**src/rtl/dma_pkg.sv**
```systemverilog
// Shared DMA types and constants.
//   s_dma_desc_t        : descriptor handed to the DMA engine {src_addr, dst_addr, num_bytes}
//   e_dma_sched_state_t : channel scheduler sequencing states
//   DMA_DESC_W          : packed descriptor width
//   SCHED_CHAN_IDX_W    : width of an encoded scheduler channel index
package dma_pkg;

   localparam int DMA_DESC_W       = 96;
   localparam int SCHED_CHAN_IDX_W = 4;

   typedef struct packed {
      logic [31:0] src_addr;
      logic [31:0] dst_addr;
      logic [31:0] num_bytes;
   } s_dma_desc_t;

   typedef enum logic [1:0] {
      IDLE,
      ISSUE,
      WAIT
   } e_dma_sched_state_t;

endpackage

```
**src/rtl/dma_rr_arbiter.sv**
```systemverilog
// Combinational round-robin arbiter.
//   req       : request vector
//   ptr       : highest-priority index for this decision (must be < NUM_CHAN)
//   grant     : one-hot grant, first request at or above ptr, wrapping
//   grant_idx : encoded index of the granted request (0 when nothing granted)
module dma_rr_arbiter #(
   parameter int NUM_CHAN = 4,
   parameter int IDX_W    = 4
) (
   input  logic [NUM_CHAN-1:0] req,
   input  logic [IDX_W-1:0]    ptr,
   output logic [NUM_CHAN-1:0] grant,
   output logic [IDX_W-1:0]    grant_idx
);

   logic found;

   // NOTE: every signal written here gets a default before the loop, so no
   // path leaves it unassigned and no latch is inferred.
   always_comb begin
      grant     = '0;
      grant_idx = '0;
      found     = 1'b0;
      // Walk offsets i = 0..NUM_CHAN-1 away from ptr; channel j sits at
      // offset i when ptr + i equals j, either directly or after one wrap.
      for (int i = 0; i < NUM_CHAN; i++) begin
         for (int j = 0; j < NUM_CHAN; j++) begin
            if (!found && req[j] &&
                ((int'(ptr) + i == j) || (int'(ptr) + i == j + NUM_CHAN))) begin
               grant[j]  = 1'b1;
               grant_idx = IDX_W'(j);
               found     = 1'b1;
            end
         end
      end
   end

endmodule

```
**src/rtl/dma_chan_scheduler.sv**
```systemverilog
// Shares one DMA engine between NUM_CHAN descriptor requesters.
//   req_valid_i/req_desc_i/req_last_i/req_ready_o : per-channel descriptor handshake
//   dma_go_o/dma_desc_o                           : start pulse and held descriptor to engine
//   dma_done_i/dma_error_i                        : engine completion / error pulses
//   irq_clear_i/irq_done_o                        : per-channel saturating done-IRQ counters
//   err_clear_i/irq_error_o/err_chan_o/err_timeout_o : sticky, halting error report
//   busy_o                                        : a descriptor is in flight
module dma_chan_scheduler
   import dma_pkg::*;
#(
   parameter int NUM_CHAN = 4,
   parameter int CNT_W    = 4,
   parameter int TIMEOUT  = 1024
) (
   input  logic                           clk,
   input  logic                           rstn,
   input  logic [NUM_CHAN-1:0]            req_valid_i,
   input  logic [NUM_CHAN*DMA_DESC_W-1:0] req_desc_i,
   input  logic [NUM_CHAN-1:0]            req_last_i,
   output logic [NUM_CHAN-1:0]            req_ready_o,
   output logic                           dma_go_o,
   output logic [DMA_DESC_W-1:0]          dma_desc_o,
   input  logic                           dma_done_i,
   input  logic                           dma_error_i,
   input  logic [NUM_CHAN-1:0]            irq_clear_i,
   input  logic                           err_clear_i,
   output logic [NUM_CHAN-1:0]            irq_done_o,
   output logic                           irq_error_o,
   output logic [SCHED_CHAN_IDX_W-1:0]    err_chan_o,
   output logic                           err_timeout_o,
   output logic                           busy_o
);

   localparam int WD_W = (TIMEOUT > 1) ? $clog2(TIMEOUT + 1) : 1;
   // The watchdog counts from 0 in the first WAIT cycle, so the TIMEOUT-th
   // WAIT cycle is the one where it holds TIMEOUT-1.
   localparam logic [WD_W-1:0]  WD_LAST = WD_W'((TIMEOUT > 0) ? TIMEOUT - 1 : 0);
   localparam logic [CNT_W-1:0] CNT_MAX = '1;

   e_dma_sched_state_t            state_q, state_d;
   logic [SCHED_CHAN_IDX_W-1:0]   rr_ptr_q, grant_idx, ch_q;
   logic [NUM_CHAN-1:0]           grant, inc_vec;
   s_dma_desc_t                   desc_q, sel_desc;
   logic                          last_q, sel_last;
   logic [WD_W-1:0]               wd_q;
   logic                          halt, in_wait, handshake, timeout_hit, err_evt, done_ok;
   logic [CNT_W-1:0]              cnt_q [NUM_CHAN];

   dma_rr_arbiter #(
      .NUM_CHAN (NUM_CHAN),
      .IDX_W    (SCHED_CHAN_IDX_W)
   ) u_arb (
      .req       (req_valid_i),
      .ptr       (rr_ptr_q),
      .grant     (grant),
      .grant_idx (grant_idx)
   );

   always_comb begin
      halt        = irq_error_o;
      in_wait     = (state_q == WAIT);
      handshake   = (state_q == IDLE) && !halt && (grant != '0);
      timeout_hit = (TIMEOUT != 0) && in_wait && (wd_q == WD_LAST);
      // A real completion on the last watchdog cycle beats the timeout.
      err_evt     = in_wait && (dma_error_i || (timeout_hit && !dma_done_i));
      done_ok     = in_wait && dma_done_i && !dma_error_i;
   end

   always_comb begin
      state_d     = state_q;
      req_ready_o = '0;
      dma_go_o    = 1'b0;
      busy_o      = (state_q != IDLE);
      unique case (state_q)
         IDLE: begin
            if (handshake) begin
               state_d     = ISSUE;
               req_ready_o = grant;
            end
         end
         ISSUE: begin
            state_d  = WAIT;
            dma_go_o = 1'b1;
         end
         WAIT: begin
            if (dma_done_i || dma_error_i || timeout_hit) state_d = IDLE;
         end
         default: state_d = IDLE;
      endcase
   end

   always_comb begin
      sel_desc   = '0;
      sel_last   = 1'b0;
      inc_vec    = '0;
      irq_done_o = '0;
      for (int k = 0; k < NUM_CHAN; k++) begin
         if (grant[k]) begin
            sel_desc = req_desc_i[k*DMA_DESC_W +: DMA_DESC_W];
            sel_last = req_last_i[k];
         end
         if (done_ok && last_q && (ch_q == SCHED_CHAN_IDX_W'(k))) inc_vec[k] = 1'b1;
         irq_done_o[k] = (cnt_q[k] != '0);
      end
   end

   assign dma_desc_o = desc_q;

   // NOTE: state registers use non-blocking assignment so every flop samples
   // the pre-edge value of every other flop, independent of statement order.
   always_ff @(posedge clk or negedge rstn) begin
      if (!rstn) begin
         state_q       <= IDLE;
         rr_ptr_q      <= '0;
         ch_q          <= '0;
         desc_q        <= '0;
         last_q        <= 1'b0;
         wd_q          <= '0;
         irq_error_o   <= 1'b0;
         err_chan_o    <= '0;
         err_timeout_o <= 1'b0;
      end else begin
         state_q <= state_d;
         if (handshake) begin
            desc_q   <= sel_desc;
            last_q   <= sel_last;
            ch_q     <= grant_idx;
            rr_ptr_q <= (grant_idx == SCHED_CHAN_IDX_W'(NUM_CHAN - 1)) ? '0 : grant_idx + 1'b1;
         end
         if (state_q == ISSUE)  wd_q <= '0;
         else if (in_wait)      wd_q <= wd_q + 1'b1;
         // A new error outranks a simultaneous clear; the channel index is kept
         // after a clear so software can still read where the last fault was.
         if (err_evt) begin
            irq_error_o   <= 1'b1;
            err_chan_o    <= ch_q;
            err_timeout_o <= !dma_error_i;
         end else if (err_clear_i) begin
            irq_error_o   <= 1'b0;
            err_timeout_o <= 1'b0;
         end
      end
   end

   // NOTE: the counter array is reset explicitly because irq_done_o decodes
   // it directly; an unreset array would raise spurious IRQs after power-up.
   always_ff @(posedge clk or negedge rstn) begin
      if (!rstn) begin
         for (int k = 0; k < NUM_CHAN; k++) cnt_q[k] <= '0;
      end else begin
         for (int k = 0; k < NUM_CHAN; k++) begin
            if (inc_vec[k] && !irq_clear_i[k] && (cnt_q[k] != CNT_MAX))
               cnt_q[k] <= cnt_q[k] + 1'b1;
            else if (irq_clear_i[k] && !inc_vec[k] && (cnt_q[k] != '0))
               cnt_q[k] <= cnt_q[k] - 1'b1;
         end
      end
   end

endmodule

```
**config.mk**
```make
export PLATFORM = ihp-sg13g2
export DESIGN_NAME = dma_chan_scheduler
export DESIGN_NICKNAME = d
export VERILOG_FILES = /design/src/rtl/dma_pkg.sv /design/src/rtl/dma_rr_arbiter.sv /design/src/rtl/dma_chan_scheduler.sv
export SDC_FILE = /design/constraint.sdc
export NUM_CORES = 1
export LEC_CHECK = 0
export BUFFER_PORTS_ARGS = -buffer_cell sg13g2_buf_1
export CAP_MARGIN = 20
export CORE_AREA = 18 18 184 253
export DETAILED_ROUTE_END_ITERATION = 8
export DIE_AREA = 0 0 202 271
export GPL_TIMING_DRIVEN = 0
export PLACE_DENSITY_LB_ADDON = 0.15
export REMOVE_ABC_BUFFERS = 1
export SLEW_MARGIN = 0
export SYNTH_ARGS = -nofsm -noshare
export SYNTH_HDL_FRONTEND = slang
export SYNTH_SLANG_ARGS = --single-unit
```
**constraint.sdc**
```tcl
create_clock -name clk -period 1.3 [get_ports clk]
set_clock_uncertainty 0.1 [all_clocks]
set_input_delay 0.13 -clock clk [delete_from_list [all_inputs] [get_ports clk]]
set_output_delay 0.13 -clock clk [all_outputs]
set_load 0.005 [all_outputs]
```
# Word-level counts from Yosys, hierarchy flattened
# Index checks and enable logic that the tools add are counted.
# Widths: inputs -> output; s select.
[classes]
addsub = 13
n_mul = 0
div_mod_pow = 0
order_cmp = 0
eq_ne = 41
n_shift = 0
mux = 77
bitwise = 0
n_reduce_logical = 123
[ops]
columns = ["cell", "count"]
rows = [
  ["$eq 32x4->1 const B", 12],
  ["$mux 96", 4],
  ["$eq 32x3->1 const B", 6],
  ["$logic_not 32->1", 4],
  ["$eq 32x2->1 const B", 3],
  ["$logic_and 1x1->1", 59],
  ["$mux 4", 11],
  ["$mux 1", 43],
  ["$mux 2", 16],
  ["$logic_not 1->1", 26],
  ["$mux 11", 2],
  ["$add 4x1->4 const B", 5],
  ["$reduce_bool 4->1", 5],
  ["$logic_or 1x1->1", 19],
  ["$eq 4x2->1 const B", 4],
  ["$eq 4x4->1 const B", 4],
  ["$ne 4x4->1 const B", 4],
  ["$sub 4x1->4 const B", 4],
  ["$reduce_bool 2->1", 7],
  ["$add 11x1->11 const B", 1],
  ["$eq 11x10->1 const B", 1],
  ["$add 4x2->5 const B", 2],
  ["$eq 4x3->1 const B", 2],
  ["$pmux 2 s3", 1],
  ["9 further kinds", 9],
]
[totals]
register_bits = 140
latch_bits = 0
mem_bits_rw = 0
mem_bits_ro = 0
in_bits = 401
n_memories = 0

# Longest topological paths before layout
# Gate-level depths: netlist (run 1).
[logic_depth]
ltp_word = 68
ltp_mapped = 10

# Cells and area by module
# Synthesis (run 1) repeated with hierarchy kept, for this count alone.
[unflattened]
cells_unflattened = 1189
area_unflattened_um2 = 16826.5
[modules_own_cells]
columns = ["module", "n_inst", "cells_each", "area_each_um2", "seq_area_each_um2"]
rows = [
  ["dma_chan_scheduler", 1, 1139, 16360.3, 6858.4],
  ["dma_rr_arbiter", 1, 50, 466.2, 0.0],
]

# Worst setup path before layout (run 1)
# OpenSTA, ideal clock, no wires.
[synth_timing]
kind = "flip-flop to flip-flop"
start = "reg wd_q[2]"
end = "reg err_chan_o[0]"
arrival_time_ps = 1098
setup_slack_ps = -16
stages_incl_launch_ff = 8
path_buffers = 2
synth_period_minus_slack_ps = 1316
path_cell_list = "dfrbpq_1 buf_8 and4_1 buf_8 nand4_1 nor3_2 a22oi_1 mux2_1"
[synth_via]
elab_chain_cells = 5
[synth_rtl]
columns = ["element", "line", "rtl"]
rows = [
  ["start, declared", "dma_chan_scheduler.sv:45", "logic [WD_W-1:0] wd_q;"],
  ["start signal, assigned", "dma_chan_scheduler.sv:131", "else if (in_wait) wd_q <= wd_q + 1'b1;"],
  ["$eq 11x10->1", "dma_chan_scheduler.sv:63", "timeout_hit = (TIMEOUT != 0) && in_wait && (wd_q == WD_LAST);"],
  ["$logic_and 1x1->1", "dma_chan_scheduler.sv:63", ""],
  ["$logic_and 1x1->1", "dma_chan_scheduler.sv:65", "err_evt = in_wait && (dma_error_i || (timeout_hit && !dma_done_i));"],
  ["$logic_or 1x1->1", "dma_chan_scheduler.sv:65", ""],
  ["$logic_and 1x1->1", "dma_chan_scheduler.sv:65", ""],
  ["end signal, assigned", "dma_chan_scheduler.sv:136", "err_chan_o <= ch_q;"],
  ["end, declared", "dma_chan_scheduler.sv:29", "output logic [SCHED_CHAN_IDX_W-1:0] err_chan_o,"],
]
# Every way passes these cells.
# A chain may end at the register's enable or synchronous reset.

# Final worst setup path (run 1)
[layout_timing]
start = "reg rr_ptr_q[1]"
end = "reg desc_q (netlist bit dma_desc_o[23])"
[layout_via]
elab_chain_cells = 66
word_cells_on_any_way = 133
[layout_rtl]
columns = ["element", "line", "rtl"]
rows = [
  ["start, declared", "dma_chan_scheduler.sv:41", "logic [SCHED_CHAN_IDX_W-1:0] rr_ptr_q, grant_idx, ch_q;"],
  ["start signal, assigned", "dma_chan_scheduler.sv:128", "rr_ptr_q <= (grant_idx == SCHED_CHAN_IDX_W'(NUM_CHAN - 1)) ? '0 : grant_idx + 1'b1;"],
  ["$logic_not 32->1 or $eq 4x4->1 (tied branches)", "dma_rr_arbiter.sv:29", "((int'(ptr) + i == j) || (int'(ptr) + i == j + NUM_CHAN))) begin"],
  ["$logic_or 1x1->1", "dma_rr_arbiter.sv:29", ""],
  ["$logic_and 1x1->1", "dma_rr_arbiter.sv:28", "if (!found && req[j] &&"],
  ["$mux 1", "dma_rr_arbiter.sv:28", ""],
  ["$logic_not 1->1", "dma_rr_arbiter.sv:28", ""],
  ["$logic_and 1x1->1 (2 in a row)", "dma_rr_arbiter.sv:28", ""],
  ["$mux 1", "dma_rr_arbiter.sv:28", ""],
  ["$logic_not 1->1", "dma_rr_arbiter.sv:28", ""],
  ["(+47 left out)", "n/a", ""],
  ["$logic_not 1->1", "dma_rr_arbiter.sv:28", ""],
  ["$logic_and 1x1->1 (2 in a row)", "dma_rr_arbiter.sv:28", ""],
  ["$mux 1", "dma_rr_arbiter.sv:28", ""],
  ["$logic_not 1->1", "dma_rr_arbiter.sv:28", ""],
  ["$logic_and 1x1->1 (2 in a row)", "dma_rr_arbiter.sv:28", ""],
  ["$mux 1", "dma_rr_arbiter.sv:28", ""],
  ["$reduce_bool 4->1", "dma_chan_scheduler.sv:62", "handshake = (state_q == IDLE) && !halt && (grant != '0);"],
  ["$logic_and 1x1->1", "dma_chan_scheduler.sv:62", ""],
  ["end signal, assigned", "dma_chan_scheduler.sv:125", "desc_q <= sel_desc;"],
  ["end, declared", "dma_chan_scheduler.sv:43", "s_dma_desc_t desc_q, sel_desc;"],
]
# Several ways; a longest one is shown, not always the timed one.

==> flow_metrics.env, run 1 <==
export IMPL_cts_tree="built"
export IMPL_arrival_ps=1850
export IMPL_peakVddDrop_mv=22.9
export IMPL_multi_input_area_um2=9020
export IMPL_ys_seq_elements=134
export IMPL_crit_fanout=6
export IMPL_root_buffer="buf_8"
export IMPL_path_class="reg2reg"
export IMPL_syn_instance_count=1130
export IMPL_drv_cap=0
export IMPL_die_x_um=202
export IMPL_placementRows=61
export IMPL_clk_latency_ps=370
export IMPL_drive_above_1_share_pct=15.5
export IMPL_dp_hpwl_mm=50.7
export IMPL_dp_cells=1701
export IMPL_rsz0062_at_grt="true"
export IMPL_fp_dieArea_um2=54700
export IMPL_dr_pass1_iters=5
export IMPL_finalWorstSetupSlack_ps=-407
export IMPL_grt_pass1_wl_mm=120
export IMPL_vias_per_cell=7.24
export IMPL_clk_pin_slew_ps=30
export IMPL_period_share_pct=131
export IMPL_grt_pass1_vias=14700
export IMPL_final_cells=2227
export IMPL_io_pins=513
export IMPL_fp_dieH_um=271
export IMPL_final_setup_tns_ps=-28950
export IMPL_top_layer_used="Metal5"
export IMPL_start_kind="register"
export IMPL_ant_nets=0
export IMPL_syn_area_um2=16600
export IMPL_grt_use_total_pct=19.9
export IMPL_htree_levels=5
export IMPL_seq_area_frac_synth_pct=39.5
export IMPL_crit_path_end_kind="register"
export IMPL_p_leak_nw=822
export IMPL_power_density_nw_per_um2=871
export IMPL_gp_congestion=0.657
export IMPL_cp_required_ps=1450
export IMPL_antennaDiodeCount=0
export IMPL_status="finished, violations left"
export IMPL_dr_first_iter_drc_count=1861
export IMPL_wl_metal2_mm=40.1
export IMPL_cts_buffers=49
export IMPL_yosys_top_cells_area="dfrbpq_1, o21ai_1, mux2_1"
export IMPL_wl_metal4_mm=16.8
export IMPL_coreArea_um2=38200
export IMPL_grt_start_max_net_pins=17
export IMPL_fmax_mhz=586
export IMPL_rr_worst_depth=12
export IMPL_ys_warn_count=1
export IMPL_area_growth_synth_to_final_pct=94.6
export IMPL_fill_cells=1057
export IMPL_post_synth_top_area_cell="dfrbpq_1"
export IMPL_hold_path_class="in2reg"
export IMPL_cts_sinks=134
export IMPL_hold_viol=0
export IMPL_worst_pin_slew_ps=311
export IMPL_seq_area_um2=6580
export IMPL_nWellTaps=0
export IMPL_start_util_pct=43.6
export IMPL_synth_top_cell_area_share_pct=39.5
export IMPL_slew_violations=0
export IMPL_antenna_found_initial=0
export IMPL_dominantRegCellSynth="dfrbpq_1"
export IMPL_layout_nets=2624
export IMPL_drcViolationCount=0
export IMPL_worstHoldPathCells=4
export IMPL_cts_max_path_buffers=3
export IMPL_wl_per_cell_um=41.8
export IMPL_port_buffers=510
export IMPL_overflow=0
export IMPL_syn_avg_cell_area_um2=14.7
export IMPL_max_slew_margin_pct=87.6
export IMPL_layout_min_cycle_time_ps=1710
export IMPL_setup_viol=122
export IMPL_violations="fanout limit, setup timing"
export IMPL_route_metal3_wl_mm=35.2
export IMPL_drv_fanout=1
export IMPL_num_vias=16100
export IMPL_finalWirelength_mm=93.0
export IMPL_synth_distinct_cells=32
==> final timing paths <==
kind / from / endpoint / slack, ps
hold / removal: req_desc_i[346] / dma_desc_o[58] / 3
setup / recovery: rr_ptr_q[1] / dma_desc_o[23] / -410
setup reg to reg: rr_ptr_q[1] / dma_desc_o[23] / -410
hold reg to reg: dma_desc_o[42] / dma_desc_o[42] / 210
min in group asynchronous: rstn / dma_desc_o[69] / 250
max in group asynchronous: rstn / dma_desc_o[28] / 70
==> cells in the mapped netlist, drive strengths merged (13+ instances only) <==
| master | count |
|---|---|
| nor2 | 25 |
| nand3 | 118 |
| nand2 | 127 |
| nand2b | 14 |
| a22oi | 13 |
| dfrbpq | 134 |
| nand4 | 103 |
| or2 | 16 |
| inv | 25 |
| o21ai | 236 |
| buf | 124 |
| a21oi | 27 |
| mux2 | 100 |
| nor3 | 15 |
==> where the power goes <==
group / total (mW) / switching [mW] / internal, mW
Clock: 5.39 / 1.73 / 3.66
Combinational: 13.7 / 6.19 / 7.47
Sequential: 9.13 / 0.976 / 8.15
==> metal layers <==
layer	vias to the layer above	GRT usage, %
Metal1	6406	-
Metal2	7632	48.8
Metal3	1973	27.4
Metal4	102	6.43
Metal5	-	0.277
==> cell type report <==
type,instances,area share [%]
Clock buffer,49,4.65
Clock inverter,6,0.101
Inverter,25,0.611
Multi-Input combinational cell,846,27.9
Sequential cell,134,20.3
Tie cell,2,0.0449
Timing Repair Buffer,1165,46.4
==> repair_timing <==
action                                 CTS  global route
resized for setup                      402           130
pin swaps                               89            85
hold buffers                           363             1
gates cloned                             0             0
setup endpoints to repair              134           130
setup buffers                           56            70
endpoints found under the hold margin  103             1
==> kinds of logic (layout without fill, tap and decap cells) <==
logic type,count (synthesis),count (layout),synth area share (%)
and+or+nand+nor,459,459,25.2
AOI/OAI and AO/OA,286,286,16.0
buffers and inverters,149,1245,8.26
DFF,134,134,39.5
muxes,100,100,10.9
other,1,2,0.0436
xor gates and xnor gates,1,1,0.0873
==> placed cells by master, fill, tap and decap left out, drive strengths merged <==
| master | count |
|---|---|
| buf | 850 |
| nor4 | 11 |
| or3 | 3 |
| or4 | 3 |
| xnor2 | 1 |
| dlygate4sd3 | 364 |
| o21ai | 236 |
| a221oi | 4 |
| nor2b | 7 |
| nand2 | 127 |
| or2 | 16 |
| nand2b | 14 |
| mux2 | 100 |
| nand3 | 118 |
| a21oi | 27 |
| nand4 | 103 |
| dfrbpq | 134 |
| and3 | 1 |
| nor3 | 15 |
| tielo | 2 |
| and4 | 2 |
| nor2 | 25 |
| inv | 31 |
| and2 | 8 |
| a21o | 6 |
| a22oi | 13 |
| nand3b | 6 |
==> critical path, stage by stage (launching register included) <==
cell and delay, ps:
dfrbpq_2 240, a21o_1 130, a221oi_1 80, buf_4 110, buf_16 80, buf_16 70, buf_16 70, buf_16 70
buf_1 100, buf_16 90, nand2_1 50, nand4_1 180, mux2_1 180
==> flip-flops by register name, summed over array words and instances (netlist names) <==
register and count:
wd_q 11, rr_ptr_q 2, last_q 1, dma_desc_o 96
err_chan_o 2, err_timeout_o 1, cnt_q 16, irq_error_o 1
state_q 2, ch_q 2
==> stage by stage <==
step | worst slack, ps | power (mW) | utilization (%) | instance area, µm² | hold slack, ps
2_1_floorplan | -2570 | 13.4 | - | 15400 | 102
3_3_place_gp | -5310 | 15.8 | 50.0 | 19100 | 181
3_5_place_dp | -1320 | 16.7 | 53.5 | 20400 | 186
4_1_cts | -283 | 25.7 | 81.1 | 31000 | -16.1
5_1_grt | -492 | 29.0 | 84.8 | 32400 | -3.96
6_report | -407 | 28.2 | 84.8 | 32400 | 3.30
Power figures use the tool's default switching activity.
==> inputs of run 2 (changes only) <==
==> constraint.sdc (replaced) <==
create_clock -name clk -period 1.3 [get_ports clk]
set_clock_uncertainty 0.1 [all_clocks]
set_input_delay 0.065 -clock clk [delete_from_list [all_inputs] [get_ports clk]]
set_output_delay 0.065 -clock clk [all_outputs]
set_load 0.005 [all_outputs]
==> run 2 against run 1 <==
Effect of this change: the run still ends with fanout limit, setup timing unresolved; sequential share of layout area grew 0.11 points; sequential power barely moved; combinational power shrank 4%; critical endpoint is now dma_desc_o[3].
==> flow_metrics.env, run 2 (synthesized netlist as in run 1, its figures left out) <==
export IMPL_ant_nets=0
export IMPL_clk_latency_ps=370
export IMPL_critical_path_most_common_cell="buf_16"
export IMPL_grt_pass1_wl_mm=113
export IMPL_area_growth_synth_to_final_pct=93.7
export IMPL_finalWorstSetupSlack_ps=-349
export IMPL_finalPower_mw=27.5
export IMPL_clk_pin_slew_ps=20
export IMPL_largest_reg_flops=96
export IMPL_grt_use_total_pct=18.6
export IMPL_peakVddDrop_mv=19.7
export IMPL_io_pins=513
export IMPL_layout_nets=2609
export IMPL_dp_hpwl_mm=50.7
export IMPL_dr_first_iter_drc_count=2180
export IMPL_drv_cap=0
export IMPL_crit_path_end_kind="register"
export IMPL_cp_slowest_cell="dfrbpq_2"
export IMPL_fill_cells=1049
export IMPL_path_class="reg2reg"
export IMPL_layout_min_cycle_time_ps=1650
export IMPL_start_util_pct=43.6
export IMPL_wl_per_cell_um=41.3
export IMPL_cts_tree="built"
export IMPL_r2r_start="rr_ptr_q[1]"
export IMPL_die_x_um=202
export IMPL_htree_levels=5
export IMPL_fp_dieH_um=271
export IMPL_wl_metal4_mm=17.4
export IMPL_path_buf_inv=5
export IMPL_hold_viol=0
export IMPL_port_buffers=510
export IMPL_critical_path_max_stage_delay_ps=230
export IMPL_finalWirelength_mm=91.3
export IMPL_p_leak_nw=834
export IMPL_max_slew_margin_pct=84.9
export IMPL_crit_family="buffers and inverters"
export IMPL_coreArea_um2=38200
export IMPL_fmax_mhz=606
export IMPL_placementRows=61
export IMPL_rsz0062_at_grt="true"
export IMPL_rr_worst_depth=10
export IMPL_start_kind="register"
export IMPL_final_cell_mix="buf_1, dlygate4sd3_1, o21ai_1"
export IMPL_wl_metal2_mm=38.0
export IMPL_drive_above_1_share_pct=14.2
export IMPL_violations="fanout limit, setup timing"
export IMPL_worstHoldPathCells=4
export IMPL_dr_pass1_iters=5
export IMPL_drcViolationCount=0
export IMPL_drv_fanout=1
export IMPL_root_buffer="buf_8"
export IMPL_vias_per_cell=7.26
export IMPL_grt_start_max_net_pins=17
export IMPL_fin_area_um2=32200
export IMPL_antenna_found_initial=0
export IMPL_min_from="req_desc_i[343]"
export IMPL_status="finished, violations left"
export IMPL_crit_chain="a21o_1 -> a221oi_1 -> buf_4 -> buf_16 -> buf_16 -> buf_16 -> buf_16 -> nand2_1 -> nand4_1 -> mux2_1"
export IMPL_overflow=0
export IMPL_period_share_pct=127
export IMPL_crit_fanout=8
export IMPL_worst_pin_slew_ps=378
export IMPL_setup_viol=120
export IMPL_ff2ff_setup_slack_ps=-350
export IMPL_cp_required_ps=1430
export IMPL_grt_pass1_vias=14100
export IMPL_r2r_end="dma_desc_o[3]"
export IMPL_cts_buffers=49
export IMPL_antennaDiodeCount=0
export IMPL_arrival_ps=1780
export IMPL_power_density_nw_per_um2=854
export IMPL_hold_slack_ps=16.6
export IMPL_cts_max_path_buffers=3
export IMPL_slew_violations=0
export IMPL_route_metal3_wl_mm=34.9
export IMPL_layout_commonest_cell="buf_1"
export IMPL_fp_dieArea_um2=54700
export IMPL_gp_congestion=0.657
export IMPL_final_setup_tns_ps=-19500
export IMPL_dpl_instance_area_um2=20400
export IMPL_cts_sinks=134
export IMPL_min_to="dma_desc_o[55]"
export IMPL_nWellTaps=0
export IMPL_place_ws_ps=-1320
export IMPL_hold_path_class="in2reg"
export IMPL_num_vias=16100
## run 2: worst min-delay path, cell delays in order
cell     delay [ps]
buf_1            50
nand3_1         110
nand4_1          90
mux2_1          100
## run 2: how the worst max path moves through the flow
| stage | slack (ps) | start | to | depth (start not counted) |
|---|---|---|---|---|
| after floorplan | -2570 | rr_ptr_q[1] | dma_desc_o[0] | 5 |
| after global placement | -5250 | rr_ptr_q[1] | dma_desc_o[58] | 5 |
| after detailed placement | -1320 | state_q[0] | dma_desc_o[35] | 12 |
| after CTS | -260 | rr_ptr_q[1] | req_ready_o[1] | 7 |
| after global routing | -380 | rr_ptr_q[1] | dma_desc_o[3] | 10 |
| final | -350 | rr_ptr_q[1] | dma_desc_o[3] | 10 |
## run 2: layout make-up
| cell class | instances | area (µm²) | area share, % |
|---|---|---|---|
| multi-input combinational | 846 | 8960 | 27.8 |
| timing repair buffer | 1150 | 14900 | 46.4 |
| inverter | 25 | 180 | 0.558 |
| clock buffer | 49 | 1500 | 4.67 |
| clock inverter | 6 | 32.7 | 0.101 |
| sequential | 134 | 6580 | 20.4 |
| tie | 2 | 14.5 | 0.0451 |
## run 2: stage by stage
step,util [%],instances
global placement,50.0,1517
floorplan,-,1007
global route,84.4,2212
finish,84.4,2212
CTS,76.4,2134
detailed placement,53.5,1701
## run 2: timing repair
| action | 4_1_cts | 5_1_grt |
|---|---|---|
| endpoints found under the hold margin | 112 | 33 |
| setup buffers | 26 | 55 |
| hold buffers | 356 | 33 |
| resized for setup | 247 | 284 |
| pin swaps | 44 | 122 |
| setup endpoints to repair | 134 | 128 |
## run 2: per-layer routing
layer / part of all wire (%) / up-vias / track usage (%)
Metal2: 42 / 7495 / 44.5
Metal1: - / 6382 / -
Metal4: 19 / 151 / 5.74
Metal5: 1.2 / - / 0.334
Metal3: 38 / 2032 / 26.6
## run 2: where the power goes
group	switching (mW)	internal, mW
logic	5.96	7.11
clock network	1.68	3.66
registers	0.940	8.16
==> inputs of run 3 (changes only) <==
Settings changed: PLACE_DENSITY from default to 0.88, PLACE_DENSITY_LB_ADDON 0.15 to default.
==> run 3 against run 2 <==
Effect of this change: the run still ends with fanout limit, setup timing unresolved; design area grew 4.1%; first-iteration DRC count rose by 7.2%; count of clock-buffer cells in the layout unchanged; sequential share of layout area decreased by 0.80 points; power grew 6.5%; via count up 8.2%; die area is the same; largest power group unchanged.
==> flow_metrics.env, run 3 (synthesized netlist as in run 1, its figures left out) <==
export IMPL_status="finished, violations left"
export IMPL_violations="fanout limit, setup timing"
export IMPL_start_util_pct=43.6
export IMPL_antennaDiodeCount=0
export IMPL_power_density_nw_per_um2=874
export IMPL_drcViolationCount=0
export IMPL_nWellTaps=0
export IMPL_cts_sinks=134
export IMPL_hold_path_class="in2reg"
export IMPL_drv_fanout=1
export IMPL_die_x_um=202
export IMPL_num_vias=17400
export IMPL_final_cell_mix="buf_1, dlygate4sd3_1, o21ai_1"
export IMPL_grt_pass1_wl_mm=132
export IMPL_crit_fanout=7
export IMPL_fill_cells=801
export IMPL_drive_above_1_share_pct=14.8
export IMPL_critical_path_most_common_cell="buf_16"
export IMPL_setup_viol=126
export IMPL_htree_levels=5
export IMPL_placementRows=61
export IMPL_cts_tree="built"
export IMPL_place_ws_ps=-1560
export IMPL_slew_violations=0
export IMPL_dr_pass1_iters=5
export IMPL_finalWirelength_mm=106
export IMPL_layout_nets=2655
export IMPL_crit_path_end_kind="register"
export IMPL_ant_nets=0
export IMPL_fp_dieH_um=271
export IMPL_grt_pass1_vias=15500
export IMPL_peakVddDrop_mv=12.6
export IMPL_layout_min_cycle_time_ps=1640
export IMPL_arrival_ps=1780
export IMPL_period_share_pct=126
export IMPL_max_slew_margin_pct=86.3
export IMPL_dr_first_iter_drc_count=2336
export IMPL_largest_reg_flops=96
export IMPL_route_metal3_wl_mm=38.0
export IMPL_fmax_mhz=609
export IMPL_dp_cells=1704
export IMPL_post_route_util_pct=87.8
export IMPL_crit_chain="o21ai_1 -> and3_2 -> buf_8 -> buf_16 -> buf_16 -> buf_16 -> o21ai_1 -> nand4_1 -> mux2_1"
export IMPL_clk_latency_ps=370
export IMPL_area_growth_synth_to_final_pct=102
export IMPL_hold_viol=0
export IMPL_layout_commonest_cell="buf_1"
export IMPL_fp_dieArea_um2=54700
export IMPL_rsz0062_at_grt="true"
export IMPL_io_pins=513
export IMPL_cts_buffers=49
export IMPL_cts_max_path_buffers=3
export IMPL_grt_use_total_pct=22.0
export IMPL_antenna_found_initial=0
export IMPL_root_buffer="buf_8"
export IMPL_port_buffers=510
export IMPL_wl_metal4_mm=25.9
export IMPL_overflow=0
export IMPL_critical_path_max_stage_delay_ps=250
export IMPL_path_class="reg2reg"
export IMPL_wl_per_cell_um=46.9
export IMPL_start_kind="register"
export IMPL_clk_pin_slew_ps=30
export IMPL_finalPower_mw=29.3
export IMPL_cp_slowest_cell="dfrbpq_2"
export IMPL_wl_metal2_mm=40.5
export IMPL_coreArea_um2=38200
export IMPL_cp_required_ps=1440
export IMPL_p_leak_nw=819
export IMPL_gp_congestion=0.656
export IMPL_finalWorstSetupSlack_ps=-343
export IMPL_final_cells=2258
export IMPL_drv_cap=0
export IMPL_worst_pin_slew_ps=345
export IMPL_vias_per_cell=7.70
export IMPL_grt_start_max_net_pins=17
export IMPL_dp_hpwl_mm=48.8
## run 3: repair_timing
item,CTS,global route
setup endpoints to repair,133,134
cloned,0,0
pin swaps,73,200
setup buffers,74,65
gates resized for setup,406,197
endpoints found under the hold margin,112,20
hold buffers,366,20
## run 3: per-stage QoR
stage,area [µm²],TNS (ps),hold slack (ps)
after floorplan,15400,-268500,37.5
after detailed placement,20500,-119740,131
after CTS,31100,-8210,-85.8
after global routing,33500,-29490,4.94
final,33500,-24790,11.4
after global placement,19100,-800850,119
## run 3: per-layer routing
| metal | share of wire, % | global-route usage, % |
|---|---|---|
| Metal2 | 38 | 52.7 |
| Metal3 | 36 | 28.3 |
| Metal4 | 24 | 11.4 |
| Metal5 | 1.4 | 0.239 |
## run 3: area by class of cell
cell class,count,area [µm²],share of cell area [%]
repair buffers,1196,16200,48.4
flip-flops and latches,134,6580,19.6
inverters,25,167,0.498
clock inverters,6,32.7,0.0974
clock buffers,49,1500,4.49
multi-input cells,846,9000,26.9
tie cells,2,14.5,0.0433
## run 3: worst max-delay path, delay by kind of cell, from the launching register on
kind,cells,cell delay (ps)
AO/OA/AOI/OAI,2,260
buffers and inverters,4,340
flip-flops,1,250
multiplexers,1,170
AND/OR/NAND/NOR,2,380
## run 3: where the power goes
group          internal, mW  total [mW]  switching (mW)
combinational          7.90        14.5            6.62
sequential             8.16        9.30            1.14
clock                  3.66        5.48            1.82
total                  19.7        29.3            9.58
## run 3: worst paths after layout
kind | endpoint | startpoint | depth (start not counted) | slack, ps
min in group asynchronous | dma_desc_o[58] | rstn | 2 | 110
hold reg to reg | cnt_q[2] | cnt_q[1] | 1 | 200
setup reg to reg | dma_desc_o[83] | rr_ptr_q[1] | 9 | -340
max in group asynchronous | dma_desc_o[81] | rstn | 6 | -40
hold / removal | dma_desc_o[42] | req_desc_i[330] | 4 | 10
setup / recovery | dma_desc_o[83] | rr_ptr_q[1] | 9 | -340
